<file path="config.mk">
export PLATFORM = ihp-sg13g2
export DESIGN_NAME = pipe_hazard_ctrl
export DESIGN_NICKNAME = d
export VERILOG_FILES = /design/src/rtl/pipe_ctrl_pkg.sv /design/src/rtl/pipe_wait_fsm.sv /design/src/rtl/pipe_hazard_ctrl.sv
export SDC_FILE = /design/constraint.sdc
export NUM_CORES = 1
export LEC_CHECK = 0
export BUFFER_PORTS_ARGS = -buffer_cell sg13g2_buf_2
export CAP_MARGIN = 20
export CORE_MARGIN = 20
export CORE_UTILIZATION = 44
export CTS_CLUSTER_SIZE = 6
export DETAILED_ROUTE_END_ITERATION = 10
export PLACE_DENSITY_LB_ADDON = 0.05
export SETUP_SLACK_MARGIN = 0.5
export SYNTH_ARGS = -nofsm -noshare
export SYNTH_HDL_FRONTEND = slang
export SYNTH_SLANG_ARGS = --single-unit
export TNS_END_PERCENT = 1
</file>
<file path="constraint.sdc">
create_clock -name clk -period 1.48 [get_ports clk]
set_input_delay 0.296 -clock clk [delete_from_list [all_inputs] [get_ports clk]]
set_output_delay 0.296 -clock clk [all_outputs]
set_load 0.005 [all_outputs]
</file>
<file path="src/rtl/pipe_ctrl_pkg.sv">
// Shared types and constants for the pipeline stall/flush controller.
package pipe_ctrl_pkg;

  typedef enum logic [1:0] {
    RUN      = 2'd0,
    MEM_WAIT = 2'd1,
    ERROR    = 2'd2
  } pipe_state_e;

  localparam logic [31:0] NOP_INST = 32'h00000013;
  localparam logic [4:0]  REG_X0   = 5'd0;

  // True when an ID source operand is actually read and names the given register.
  function automatic logic src_matches(input logic       use_src,
                                       input logic [4:0] src_addr,
                                       input logic [4:0] rd_addr);
    return use_src && (src_addr == rd_addr);
  endfunction

endpackage

</file>
<file path="src/rtl/pipe_wait_fsm.sv">
// Data-memory wait sequencer: RUN / MEM_WAIT / ERROR with a saturating
// timeout counter and a sticky error flag.
module pipe_wait_fsm
  import pipe_ctrl_pkg::*;
#(
  parameter int unsigned MEM_TIMEOUT = 64,
  parameter int unsigned CNT_W       = 7
) (
  input  logic        clk,
  input  logic        rst,
  input  logic        mem_access,
  input  logic        dmem_ack,
  output pipe_state_e state,
  output logic        ctrl_err
);

  pipe_state_e      state_d, state_q;
  logic [CNT_W-1:0] cnt_d, cnt_q;
  logic             err_d, err_q;

  always_ff @(posedge clk or negedge rst) begin
    if (!rst) begin
      state_q <= RUN;
      cnt_q   <= '0;
      err_q   <= 1'b0;
    end else begin
      state_q <= state_d;
      cnt_q   <= cnt_d;
      err_q   <= err_d;
    end
  end

  always_comb begin
    state_d = state_q;
    cnt_d   = cnt_q;
    err_d   = err_q;
    case (state_q)
      RUN: begin
        if (mem_access && !dmem_ack) begin
          state_d = MEM_WAIT;
          cnt_d   = CNT_W'(1);
        end
      end
      MEM_WAIT: begin
        if (dmem_ack) begin
          state_d = RUN;
          cnt_d   = '0;
        end else if (cnt_q >= CNT_W'(MEM_TIMEOUT)) begin
          // Counter holds at the limit; it never wraps back to zero.
          state_d = ERROR;
          err_d   = 1'b1;
        end else begin
          cnt_d = cnt_q + CNT_W'(1);
        end
      end
      ERROR: begin
        err_d = 1'b1;
      end
      default: begin
        state_d = RUN;
        cnt_d   = '0;
      end
    endcase
  end

  assign state    = state_q;
  assign ctrl_err = err_q;

endmodule

</file>
<file path="src/rtl/pipe_hazard_ctrl.sv">
// Central stall/flush sequencer for the 5-stage pipeline.
// Optional performance counters enabled by defining PIPE_PERF_CNT_EN.
module pipe_hazard_ctrl
  import pipe_ctrl_pkg::*;
#(
  parameter int unsigned MEM_TIMEOUT = 64,
  parameter int unsigned CNT_W       = 7
) (
  input  logic        clk,
  input  logic        rst,
  input  logic [4:0]  id_rs1_addr,
  input  logic [4:0]  id_rs2_addr,
  input  logic        id_use_rs1,
  input  logic        id_use_rs2,
  input  logic [4:0]  ex_rd_addr,
  input  logic        ex_mem_read,
  input  logic        mem_redirect,
  input  logic        mem_access,
  input  logic        dmem_ack,
  output logic        pc_stall,
  output logic        ifid_stall,
  output logic        ifid_flush,
  output logic        idex_stall,
  output logic        idex_flush,
  output logic        exmem_stall,
  output logic        exmem_flush,
  output logic        memwb_flush,
  output logic        ctrl_err,
  output logic [31:0] perf_stall_cnt,
  output logic [31:0] perf_flush_cnt
);

  pipe_state_e state;
  logic        load_use;
  logic        mem_hold;

  pipe_wait_fsm #(
    .MEM_TIMEOUT (MEM_TIMEOUT),
    .CNT_W       (CNT_W)
  ) u_wait_fsm (
    .clk        (clk),
    .rst        (rst),
    .mem_access (mem_access),
    .dmem_ack   (dmem_ack),
    .state      (state),
    .ctrl_err   (ctrl_err)
  );

  assign load_use = ex_mem_read && (ex_rd_addr != REG_X0) &&
                    (src_matches(id_use_rs1, id_rs1_addr, ex_rd_addr) ||
                     src_matches(id_use_rs2, id_rs2_addr, ex_rd_addr));

  // Pipeline freezes on error, during a wait, or on the cycle a wait starts.
  assign mem_hold = (state == ERROR) ||
                    (!dmem_ack && ((state == MEM_WAIT) || mem_access));

  always_comb begin
    pc_stall    = 1'b0;
    ifid_stall  = 1'b0;
    ifid_flush  = 1'b0;
    idex_stall  = 1'b0;
    idex_flush  = 1'b0;
    exmem_stall = 1'b0;
    exmem_flush = 1'b0;
    memwb_flush = 1'b0;
    if (rst) begin
      if (mem_hold) begin
        pc_stall    = 1'b1;
        ifid_stall  = 1'b1;
        idex_stall  = 1'b1;
        exmem_stall = 1'b1;
        memwb_flush = 1'b1;
      end else if (mem_redirect) begin
        ifid_flush  = 1'b1;
        idex_flush  = 1'b1;
        exmem_flush = 1'b1;
      end else if (load_use) begin
        pc_stall   = 1'b1;
        ifid_stall = 1'b1;
        idex_flush = 1'b1;
      end
    end
  end

`ifdef PIPE_PERF_CNT_EN
  logic [31:0] stall_cnt_d, stall_cnt_q;
  logic [31:0] flush_cnt_d, flush_cnt_q;

  // Only a redirect ever raises ifid_flush, so it doubles as the redirect event.
  always_comb begin
    stall_cnt_d = stall_cnt_q + {31'd0, pc_stall};
    flush_cnt_d = flush_cnt_q + {31'd0, ifid_flush};
  end

  always_ff @(posedge clk or negedge rst) begin
    if (!rst) begin
      stall_cnt_q <= '0;
      flush_cnt_q <= '0;
    end else begin
      stall_cnt_q <= stall_cnt_d;
      flush_cnt_q <= flush_cnt_d;
    end
  end

  assign perf_stall_cnt = stall_cnt_q;
  assign perf_flush_cnt = flush_cnt_q;
`else
  assign perf_stall_cnt = '0;
  assign perf_flush_cnt = '0;
`endif

endmodule

</file>
<file path="ihp-sg13g2_excerpts/config.mk">
# Some lines of ihp-sg13g2/config.mk
# A value set with ?= is a default, which the design's own settings replace.
export DONT_USE_CELLS += \
sg13g2_lgcp_1 \
sg13g2_sighold \
sg13g2_slgcp_1 \
sg13g2_dfrbp_2
export IO_PLACER_V ?= Metal2
export IO_PLACER_H ?= Metal3
export CORE_MARGIN ?= 17.5
export PLACE_DENSITY ?= 0.65
export MIN_ROUTING_LAYER    ?= Metal2
export MAX_ROUTING_LAYER    ?= Metal5
</file>
<file path="ihp-sg13g2_excerpts/tech.lef">
# Some lines of ihp-sg13g2/lef/sg13g2_tech.lef
LAYER Metal2
  TYPE ROUTING ;
  DIRECTION VERTICAL ;
  PITCH 0.48 ;
  WIDTH 0.20 ;
END Metal2
LAYER Metal3
  TYPE ROUTING ;
  DIRECTION HORIZONTAL ;
  PITCH 0.42 ;
  WIDTH 0.20 ;
END Metal3
LAYER Metal4
  TYPE ROUTING ;
  DIRECTION VERTICAL ;
  PITCH 0.48 ;
  WIDTH 0.20 ;
END Metal4
LAYER Metal5
  TYPE ROUTING ;
  DIRECTION HORIZONTAL ;
  PITCH 0.42 ;
  WIDTH 0.20 ;
END Metal5
# Some lines of ihp-sg13g2/lef/sg13g2_stdcell.lef
SITE CoreSite
  CLASS CORE ;
  SIZE 0.48 BY 3.78 ;
END CoreSite
</file>
<file path="ihp-sg13g2_excerpts/setRC.tcl">
# Some lines of ihp-sg13g2/setRC.tcl
# Resistance in kohm and capacitance in pF, per um of wire. Final timing uses extracted values instead.
set_layer_rc -layer Metal2 -resistance 2.53519E-03 -capacitance 1.69121E-04
set_layer_rc -layer Metal3 -resistance 1.54329E-03 -capacitance 1.82832E-04
set_layer_rc -layer Metal4 -resistance 6.31424E-04 -capacitance 1.66454E-04
set_layer_rc -layer Metal5 -resistance 6.84051E-04 -capacitance 8.57431E-05
set_wire_rc -signal -resistance 2.07259E-03 -capacitance 1.73072E-04
set_wire_rc -clock -resistance 2.48603E-03 -capacitance 1.44812E-04
</file>
<file path="ihp-sg13g2_excerpts/cells.lib">
/* Parts of the Liberty data used for synthesis and timing (excerpt, values as in the source). It
   holds, for a selection of cell families, the type with the most total area after synthesis. It
   also covers part of the worst setup path after layout. Some of that path's arcs have their delay
   table, with only the index points near the path's slews and loads. Of an arc's conditions, only
   those that set its delay on the path are kept. The other tables are samples, cut to their first
   index points. Other cells, attributes and tables are omitted. */
/* ihp-sg13g2/lib/sg13g2_stdcell_typ_1p20V_25C.lib */
library (sg13g2_stdcell_typ_1p20V_25C) {
  delay_model : table_lookup;
  capacitive_load_unit (1,pf);
  leakage_power_unit : "1pW";
  time_unit : "1ns";
  voltage_unit : "1V";
  input_threshold_pct_fall : 50;
  input_threshold_pct_rise : 50;
  nom_temperature : 25;
  nom_voltage : 1.2;
  output_threshold_pct_fall : 50;
  output_threshold_pct_rise : 50;
  slew_lower_threshold_pct_fall : 20;
  slew_lower_threshold_pct_rise : 20;
  slew_upper_threshold_pct_fall : 80;
  slew_upper_threshold_pct_rise : 80;
  operating_conditions (sg13g2_stdcell_typ_1p20V_25C) {
    process : 1;
    temperature : 25;
    voltage : 1.2;
  }
  power_lut_template (POWER_7x7ds1) {
    variable_1 : input_transition_time;
    variable_2 : total_output_net_capacitance;
  }
  lu_table_template (TIMING_DELAY_7x7ds1) {
    variable_1 : input_net_transition;
    variable_2 : total_output_net_capacitance;
  }
  cell (sg13g2_buf_1) {
    area : 7.2576;
    cell_leakage_power : 110.317;
    pin (X) {
      direction : "output";
      function : "A";
      max_capacitance : 0.3;
      internal_power () {
        related_pin : "A";
        rise_power (POWER_7x7ds1) {
          index_1 ("0.0186, 0.0966, 0.174");
          index_2 ("0.001, 0.0234, 0.039");
          values ( \
            "0.00571442, 0.00612442, 0.00611389", \
            "0.00544305, 0.00577911, 0.00585591", \
            "0.00548104, 0.00572757, 0.00573619" \
          );
        }
      }
    }
    pin (A) {
      direction : "input";
      capacitance : 0.00226339;
      rise_capacitance : 0.00229273;
      fall_capacitance : 0.00223405;
    }
  }
  cell (sg13g2_buf_2) {
    area : 9.072;
    pin (X) {
      direction : "output";
      function : "A";
      max_capacitance : 0.6;
      timing () {
        related_pin : "A";
        timing_sense : positive_unate;
        timing_type : combinational;
        cell_rise (TIMING_DELAY_7x7ds1) {
          index_1 ("0.0186, 0.0966, 0.174");
          index_2 ("0.001, 0.0468");
          values ( \
            "0.0560683, 0.126202", \
            "0.0935084, 0.164723", \
            "0.117733, 0.190429" \
          );
        }
      }
    }
    pin (A) {
      direction : "input";
      capacitance : 0.00261926;
      rise_capacitance : 0.002663;
      fall_capacitance : 0.00257552;
    }
  }
  cell (sg13g2_dfrbpq_1) {
    area : 48.9888;
    cell_leakage_power : 510.516;
    pin (Q) {
      direction : "output";
      function : "IQ";
      max_capacitance : 0.3;
    }
    pin (CLK) {
      direction : "input";
      capacitance : 0.00276968;
      rise_capacitance : 0.00296935;
      fall_capacitance : 0.00253673;
    }
    pin (D) {
      direction : "input";
      capacitance : 0.00141962;
      rise_capacitance : 0.00140953;
      fall_capacitance : 0.00142972;
    }
    pin (RESET_B) {
      direction : "input";
      capacitance : 0.00508666;
      rise_capacitance : 0.00509659;
      fall_capacitance : 0.00507838;
    }
    ff (IQ,IQN) {
      clear : "RESET_B'";
      clocked_on : "CLK";
      next_state : "D";
    }
  }
  cell (sg13g2_nor4_2) {
    area : 21.7728;
    pin (Y) {
      direction : "output";
      function : "!(A+B+C+D)";
      max_capacitance : 0.6;
      timing () {
        related_pin : "B";
        timing_sense : negative_unate;
        timing_type : combinational;
        cell_rise (TIMING_DELAY_7x7ds1) {
          index_1 ("0.0186, 0.0966, 0.174");
          index_2 ("0.001, 0.0468");
          values ( \
            "0.106402, 0.381209", \
            "0.131772, 0.407908", \
            "0.148284, 0.429142" \
          );
        }
      }
    }
    pin (A) {
      direction : "input";
      capacitance : 0.00575888;
      rise_capacitance : 0.00569235;
      fall_capacitance : 0.0058254;
    }
    pin (B) {
      direction : "input";
      capacitance : 0.00571716;
      rise_capacitance : 0.00569981;
      fall_capacitance : 0.0057345;
    }
    pin (C) {
      direction : "input";
      capacitance : 0.00567206;
      rise_capacitance : 0.00570015;
      fall_capacitance : 0.00564397;
    }
    pin (D) {
      direction : "input";
      capacitance : 0.00553397;
      rise_capacitance : 0.00571868;
      fall_capacitance : 0.00534926;
    }
  }
  cell (sg13g2_o21ai_1) {
    area : 9.072;
    pin (Y) {
      direction : "output";
      function : "!((A1+A2)*B1)";
      max_capacitance : 0.3;
      timing () {
        related_pin : "A2";
        timing_sense : negative_unate;
        timing_type : combinational;
        cell_rise (TIMING_DELAY_7x7ds1) {
          index_1 ("0.0966, 0.174");
          index_2 ("0.001, 0.0234, 0.039");
          values ( \
            "0.0878974, 0.251992, 0.359716", \
            "0.108542, 0.286795, 0.394957" \
          );
        }
      }
    }
    pin (A1) {
      direction : "input";
      capacitance : 0.00337155;
      rise_capacitance : 0.00346418;
      fall_capacitance : 0.00327892;
    }
    pin (A2) {
      direction : "input";
      capacitance : 0.0033406;
      rise_capacitance : 0.00352754;
      fall_capacitance : 0.00315366;
    }
    pin (B1) {
      direction : "input";
      capacitance : 0.00320963;
      rise_capacitance : 0.00329962;
      fall_capacitance : 0.00311964;
    }
  }
  cell (sg13g2_xor2_1) {
    area : 14.5152;
    cell_leakage_power : 184.817;
    pin (X) {
      direction : "output";
      function : "(A^B)";
      max_capacitance : 0.3;
      timing () {
        related_pin : "A";
        timing_sense : positive_unate;
        timing_type : combinational;
        when : "!B";
        cell_fall (TIMING_DELAY_7x7ds1) {
          index_1 ("0.0186, 0.0966");
          index_2 ("0.001, 0.0234");
          values ( \
            "0.0876569, 0.14919", \
            "0.116582, 0.179129" \
          );
        }
      }
    }
    pin (A) {
      direction : "input";
      capacitance : 0.00574527;
      rise_capacitance : 0.00581365;
      fall_capacitance : 0.00567688;
    }
    pin (B) {
      direction : "input";
      capacitance : 0.00513561;
      rise_capacitance : 0.00521677;
      fall_capacitance : 0.00505445;
    }
  }
}
</file>
; The excerpt's cells in the synthesized netlist
[synth_cell_usage]
columns = cell, n, total_area_um2
row1 = buf_1, 68, 493.5
row2 = dfrbpq_1, 10, 489.9
row3 = xor2_1, 8, 116.1
row4 = o21ai_1, 11, 99.8
row5 = other types (21), 59, 567.9
row6 = all cells, 156, 1767.2

; Cell delays on the worst setup path of the routed design
; With extracted wires. A load is pins plus wire; the timer also models wire resistance, so a delay can differ from the table's value at that load.
[layout_path_start]
kind = in2out
port_arrival_ns = 0.2960
[layout_arcs]
columns = cell, pins, edge_in_out, input_wire_delay_ns, input_transition_ns, load_cap_pF, cell_delay_ns
row1 = buf_2, A to X, fall to fall, 0.0001, 0.0002, 0.0071, 0.0606
row2 = xor2_1, A to X, fall to fall, 0.0001, 0.0233, 0.0065, 0.1044
row3 = nor4_2, B to Y, fall to rise, 0.0001, 0.0563, 0.0045, 0.1399
row4 = a22oi_1, A2 to Y, rise to fall, 0.0000, 0.1026, 0.0113, 0.1275
row5 = o21ai_1, A2 to Y, fall to rise, 0.0001, 0.0971, 0.0074, 0.1349
row6 = buf_2, A to X, rise to rise, 0.0001, 0.1134, 0.0088, 0.1109
[layout_path_end]
t_arrival_ns = 0.9748
required_ns = 1.1840
path_slack_ns = 0.2092

==> results.md <==
- The register bit count reported by yosys is 10.
- The flow inserted 0 tap cells.
- The sum of negative setup slack is 0 ps.
- The clock-pin slew reported for the worst setup and hold paths after clock tree synthesis is 60 ps.
- Entering global routing, the biggest net connects 9 pins.
- The register area is 494 µm².
- TritonCTS built the clock tree.
- The number of diodes is 0.
- The critical path start-end classification is in2out.
- The number of pins exceeding their max-slew limit in the final report came to 0.
- The number of DRC markers after the initial detailed-route iteration is 64.
- The share of the Yosys chip area taken by registers is 0.277.
- The number of distinct library cell variants in the gate-level netlist after synthesis is 25.
- The placement-stage worst setup slack is 159 ps.
- The core region is 3800 µm².
- TritonCTS created 3 clock buffers.
- The proportion of total power due to net switching is 0.236.
- The ratio of final minimum period to clock period is 0.859.
- The number of top-level pins is 96.
- The detailed router placed 838 vias in this run.
- The final instance area is 2200 µm².
- The number of hold buffers added after CTS was 0.
- The number of nets at the end of the flow is 218.
- The average cell area after synthesis is roughly 11 µm².
- The overflow left after global routing is 0.
- The routed design uses 99 µm of Metal4 wire.
- In the synthesized netlist, the number of instances is 156.
- After detailed placement, the total cell area comes to 2000 µm².
- The vertical die dimension is 103 µm.
- The hold violation total from the final report came to 0.
- The horizontal die dimension is 103 µm.
- The final period demand of the worst path is 1270 ps.
- For this design, the sink count on the clock tree is 10.
- The kind of capture point of the worst setup path is an output port.
- The routed wire length on Metal3 is 2.19 mm.
- For this block, the routed nets add up to 4.59 mm of wire.
- The first global-routing pass estimated 6.42 mm of wire.
- After filler insertion, the fill cell instance count of the layout stands at 213.
- The maximum VDD drop is between 2 and 2.5 mV.
- The count of yosys warnings during synthesis is 1.
- Compared with the post-synthesis result, the final layout area differs by 24.5%.
- At the pin with the least slew margin, the transition time is 239 ps.
- Along the worst path, the maximum fanout reaches 2.
- The endpoint required time on the critical path is 1180 ps.
- CTS built an H-tree with a depth of 1.
- The HPWL after detailed placement is 3.86 mm.
- The die outline area is 10700 µm².
- The floorplan has 16 rows.
- The wire length on Metal2 is about 2.3 mm.
- Of the total power, combinational logic draws 0.236.
- The root buffer cell chosen for the clock tree is sg13g2_buf_2.
- In this run the cell area of the synthesized design comes to between 1500 and 2000 µm².
- The share of post-route cells with drive strength above 1 is 0.207.
- Using the TritonRoute via totals, the vias-per-cell ratio works out to between 4 and 5.
- Once detail routing completed, the nets flagged for antenna violations numbered 0.
- The sequential share of power is 0.618.
- For this design the total switching power over the nets is 0.154 mW.
- The worst setup margin is 209 ps.
- The maximum clock frequency is 0.787 GHz.
- The post-route DRC violation count is 0.
- The number of setup violations in the final report is 0.
- The worst hold path belongs to the class reg2reg.
- The total of buffers placed on input and output ports is 31.
- Max-cap violations in this run came to 0.
- The total leakage power is 111 nW.
- The headroom to the max-slew limit is 0.905.
- The initial cell density of the core is 0.465.
- Setup repair after global routing could not meet its margin everywhere.
- The internal portion of the total power is 0.497 mW.
- The final worst clock skew is 10.3 ps.
- The average wire per cell in the routed design is about 24 µm.
- The relative contribution of the clock network to total power is 0.147.
- The initial antenna violation count was 0.
- The arrival time at the worst endpoint is between 900 and 1000 ps.
- The multi-input combinational cells in the finished layout cover a total of 729 µm².
- The pre-antenna-repair detailed-routing pass consisted of 6 iterations.
- The number of max-fanout violations in the final report came to 0.
- No sink is reached through more buffers than the 2 on the longest clock path.
- The total routing resource utilization after global routing is 0.0567.
- The flip-flop cell with the highest count after synthesis is sg13g2_dfrbpq_1.
- STA classifies the critical path startpoint as an input pin.
- At the end of routability-driven placement, the weighted congestion stood at 0.624.
- For this design the ratio of total power to cell area is roughly 300 nW/µm².
- The number of global-route vias before repair is 867.
- The flow ran to the end, and the final reports show no timing, DRC or antenna violations.
- At the later pin of the worst-skew pair, clock insertion delay measures 160 ps.
through the flow:
stage          hold slack [ps]   util  power, mW  cells
2_1_floorplan              287      -      0.514    219
3_3_place_gp               295  0.527      0.527    183
3_5_place_dp               301  0.527      0.529    183
4_1_cts                    324  0.566      0.635    188
5_1_grt                    333  0.579      0.678    193
6_report                   321  0.579      0.651    193
synthesized netlist by cell type (all sizes together), types with 2 or more instances:
| master | instances | share of area |
|---|---|---|
| dfrbpq | 10 | 0.28 |
| nand2 | 6 | 0.025 |
| nand3b | 2 | 0.014 |
| nand3 | 6 | 0.031 |
| or2 | 3 | 0.015 |
| nor2 | 3 | 0.014 |
| or3 | 2 | 0.014 |
| inv | 8 | 0.026 |
| and2 | 3 | 0.015 |
| xor2 | 8 | 0.066 |
| nand2b | 2 | 0.010 |
| o21ai | 11 | 0.056 |
| nor3 | 2 | 0.010 |
| nor2b | 2 | 0.010 |
| nor4 | 5 | 0.031 |
| xnor2 | 5 | 0.041 |
| buf | 69 | 0.29 |
| a21oi | 5 | 0.026 |
timing repair:
item | in CTS | in global routing
pin swaps | 12 | 6
resized for setup | 9 | 1
setup buffers | 2 | 5
setup endpoints to repair | 8 | 9
registers in the layout, summed over array words and instances, names as in the netlist:
register	count
u_wait_fsm.ctrl_err	1
u_wait_fsm.cnt_q	7
u_wait_fsm.state	2
cell type report:
class | count | share of cell area
clock buffers | 3 | 0.0124
inverters | 8 | 0.0206
multi-input cells | 68 | 0.331
flip-flops and latches | 10 | 0.224
tie cells | 64 | 0.211
repair buffers | 40 | 0.200
final timing paths:
check                      slack (ps)             endpoint                start  cells after the start
setup reg to reg                  550  u_wait_fsm.cnt_q[4]  u_wait_fsm.state[0]                      5
setup / recovery                  210             pc_stall       id_rs1_addr[2]                      6
hold reg to reg                   320  u_wait_fsm.ctrl_err  u_wait_fsm.ctrl_err                      1
min in group asynchronous         480  u_wait_fsm.cnt_q[1]                  rst                      2
max in group asynchronous         910  u_wait_fsm.cnt_q[5]                  rst                      2
hold / removal                    320  u_wait_fsm.ctrl_err  u_wait_fsm.ctrl_err                      1
power by group through the flow:
stage | Sequential, mW | Combinational (mW) | Clock, mW
finish | 0.402 | 0.154 | 0.0955
global route | 0.405 | 0.171 | 0.102
CTS | 0.404 | 0.134 | 0.0970
detailed placement | 0.409 | 0.120 | 0
global placement | 0.408 | 0.119 | 0
floorplan | 0.402 | 0.112 | 0
worst max-delay path, cell delays in order:
cell and delay (ps):
sg13g2_buf_2 60, sg13g2_xor2_1 100, sg13g2_nor4_2 140, sg13g2_a22oi_1 130, sg13g2_o21ai_1 130, sg13g2_buf_2 110
cells in the final DEF (no fill, tap or decap), types with 3 or more instances in the layout:
master           synthesis  final
sg13g2_a21oi_1           5      5
sg13g2_and2_1            3      3
sg13g2_buf_1            68      9
sg13g2_buf_2             0     29
sg13g2_buf_8             1      4
sg13g2_dfrbpq_1         10      8
sg13g2_inv_1             7      7
sg13g2_nand2_1           6      6
sg13g2_nand3_1           6      6
sg13g2_nor4_1            5      3
sg13g2_o21ai_1          11     11
sg13g2_or2_1             3      3
sg13g2_tielo             1     64
sg13g2_xnor2_1           5      5
sg13g2_xor2_1            8      8
kinds of logic after synthesis:
group | after synthesis | share of synthesized area
AND/OR/NAND/NOR | 37 | 0.197
flip-flops | 10 | 0.277
XOR/XNOR | 13 | 0.107
AO/OA/AOI/OAI | 18 | 0.0965
buffers and inverters | 77 | 0.318
other | 1 | 0.00411
per-layer routing:
metal / vias to the layer above / share of wire / global-route usage
Metal1: 457 / - / -
Metal2: 361 / 0.50 / 0.137
Metal3: 20 / 0.48 / 0.0947
Metal4: 0 / 0.022 / 0
Metal5: - / 0 / 0
Power figures use the tool's default switching activity.
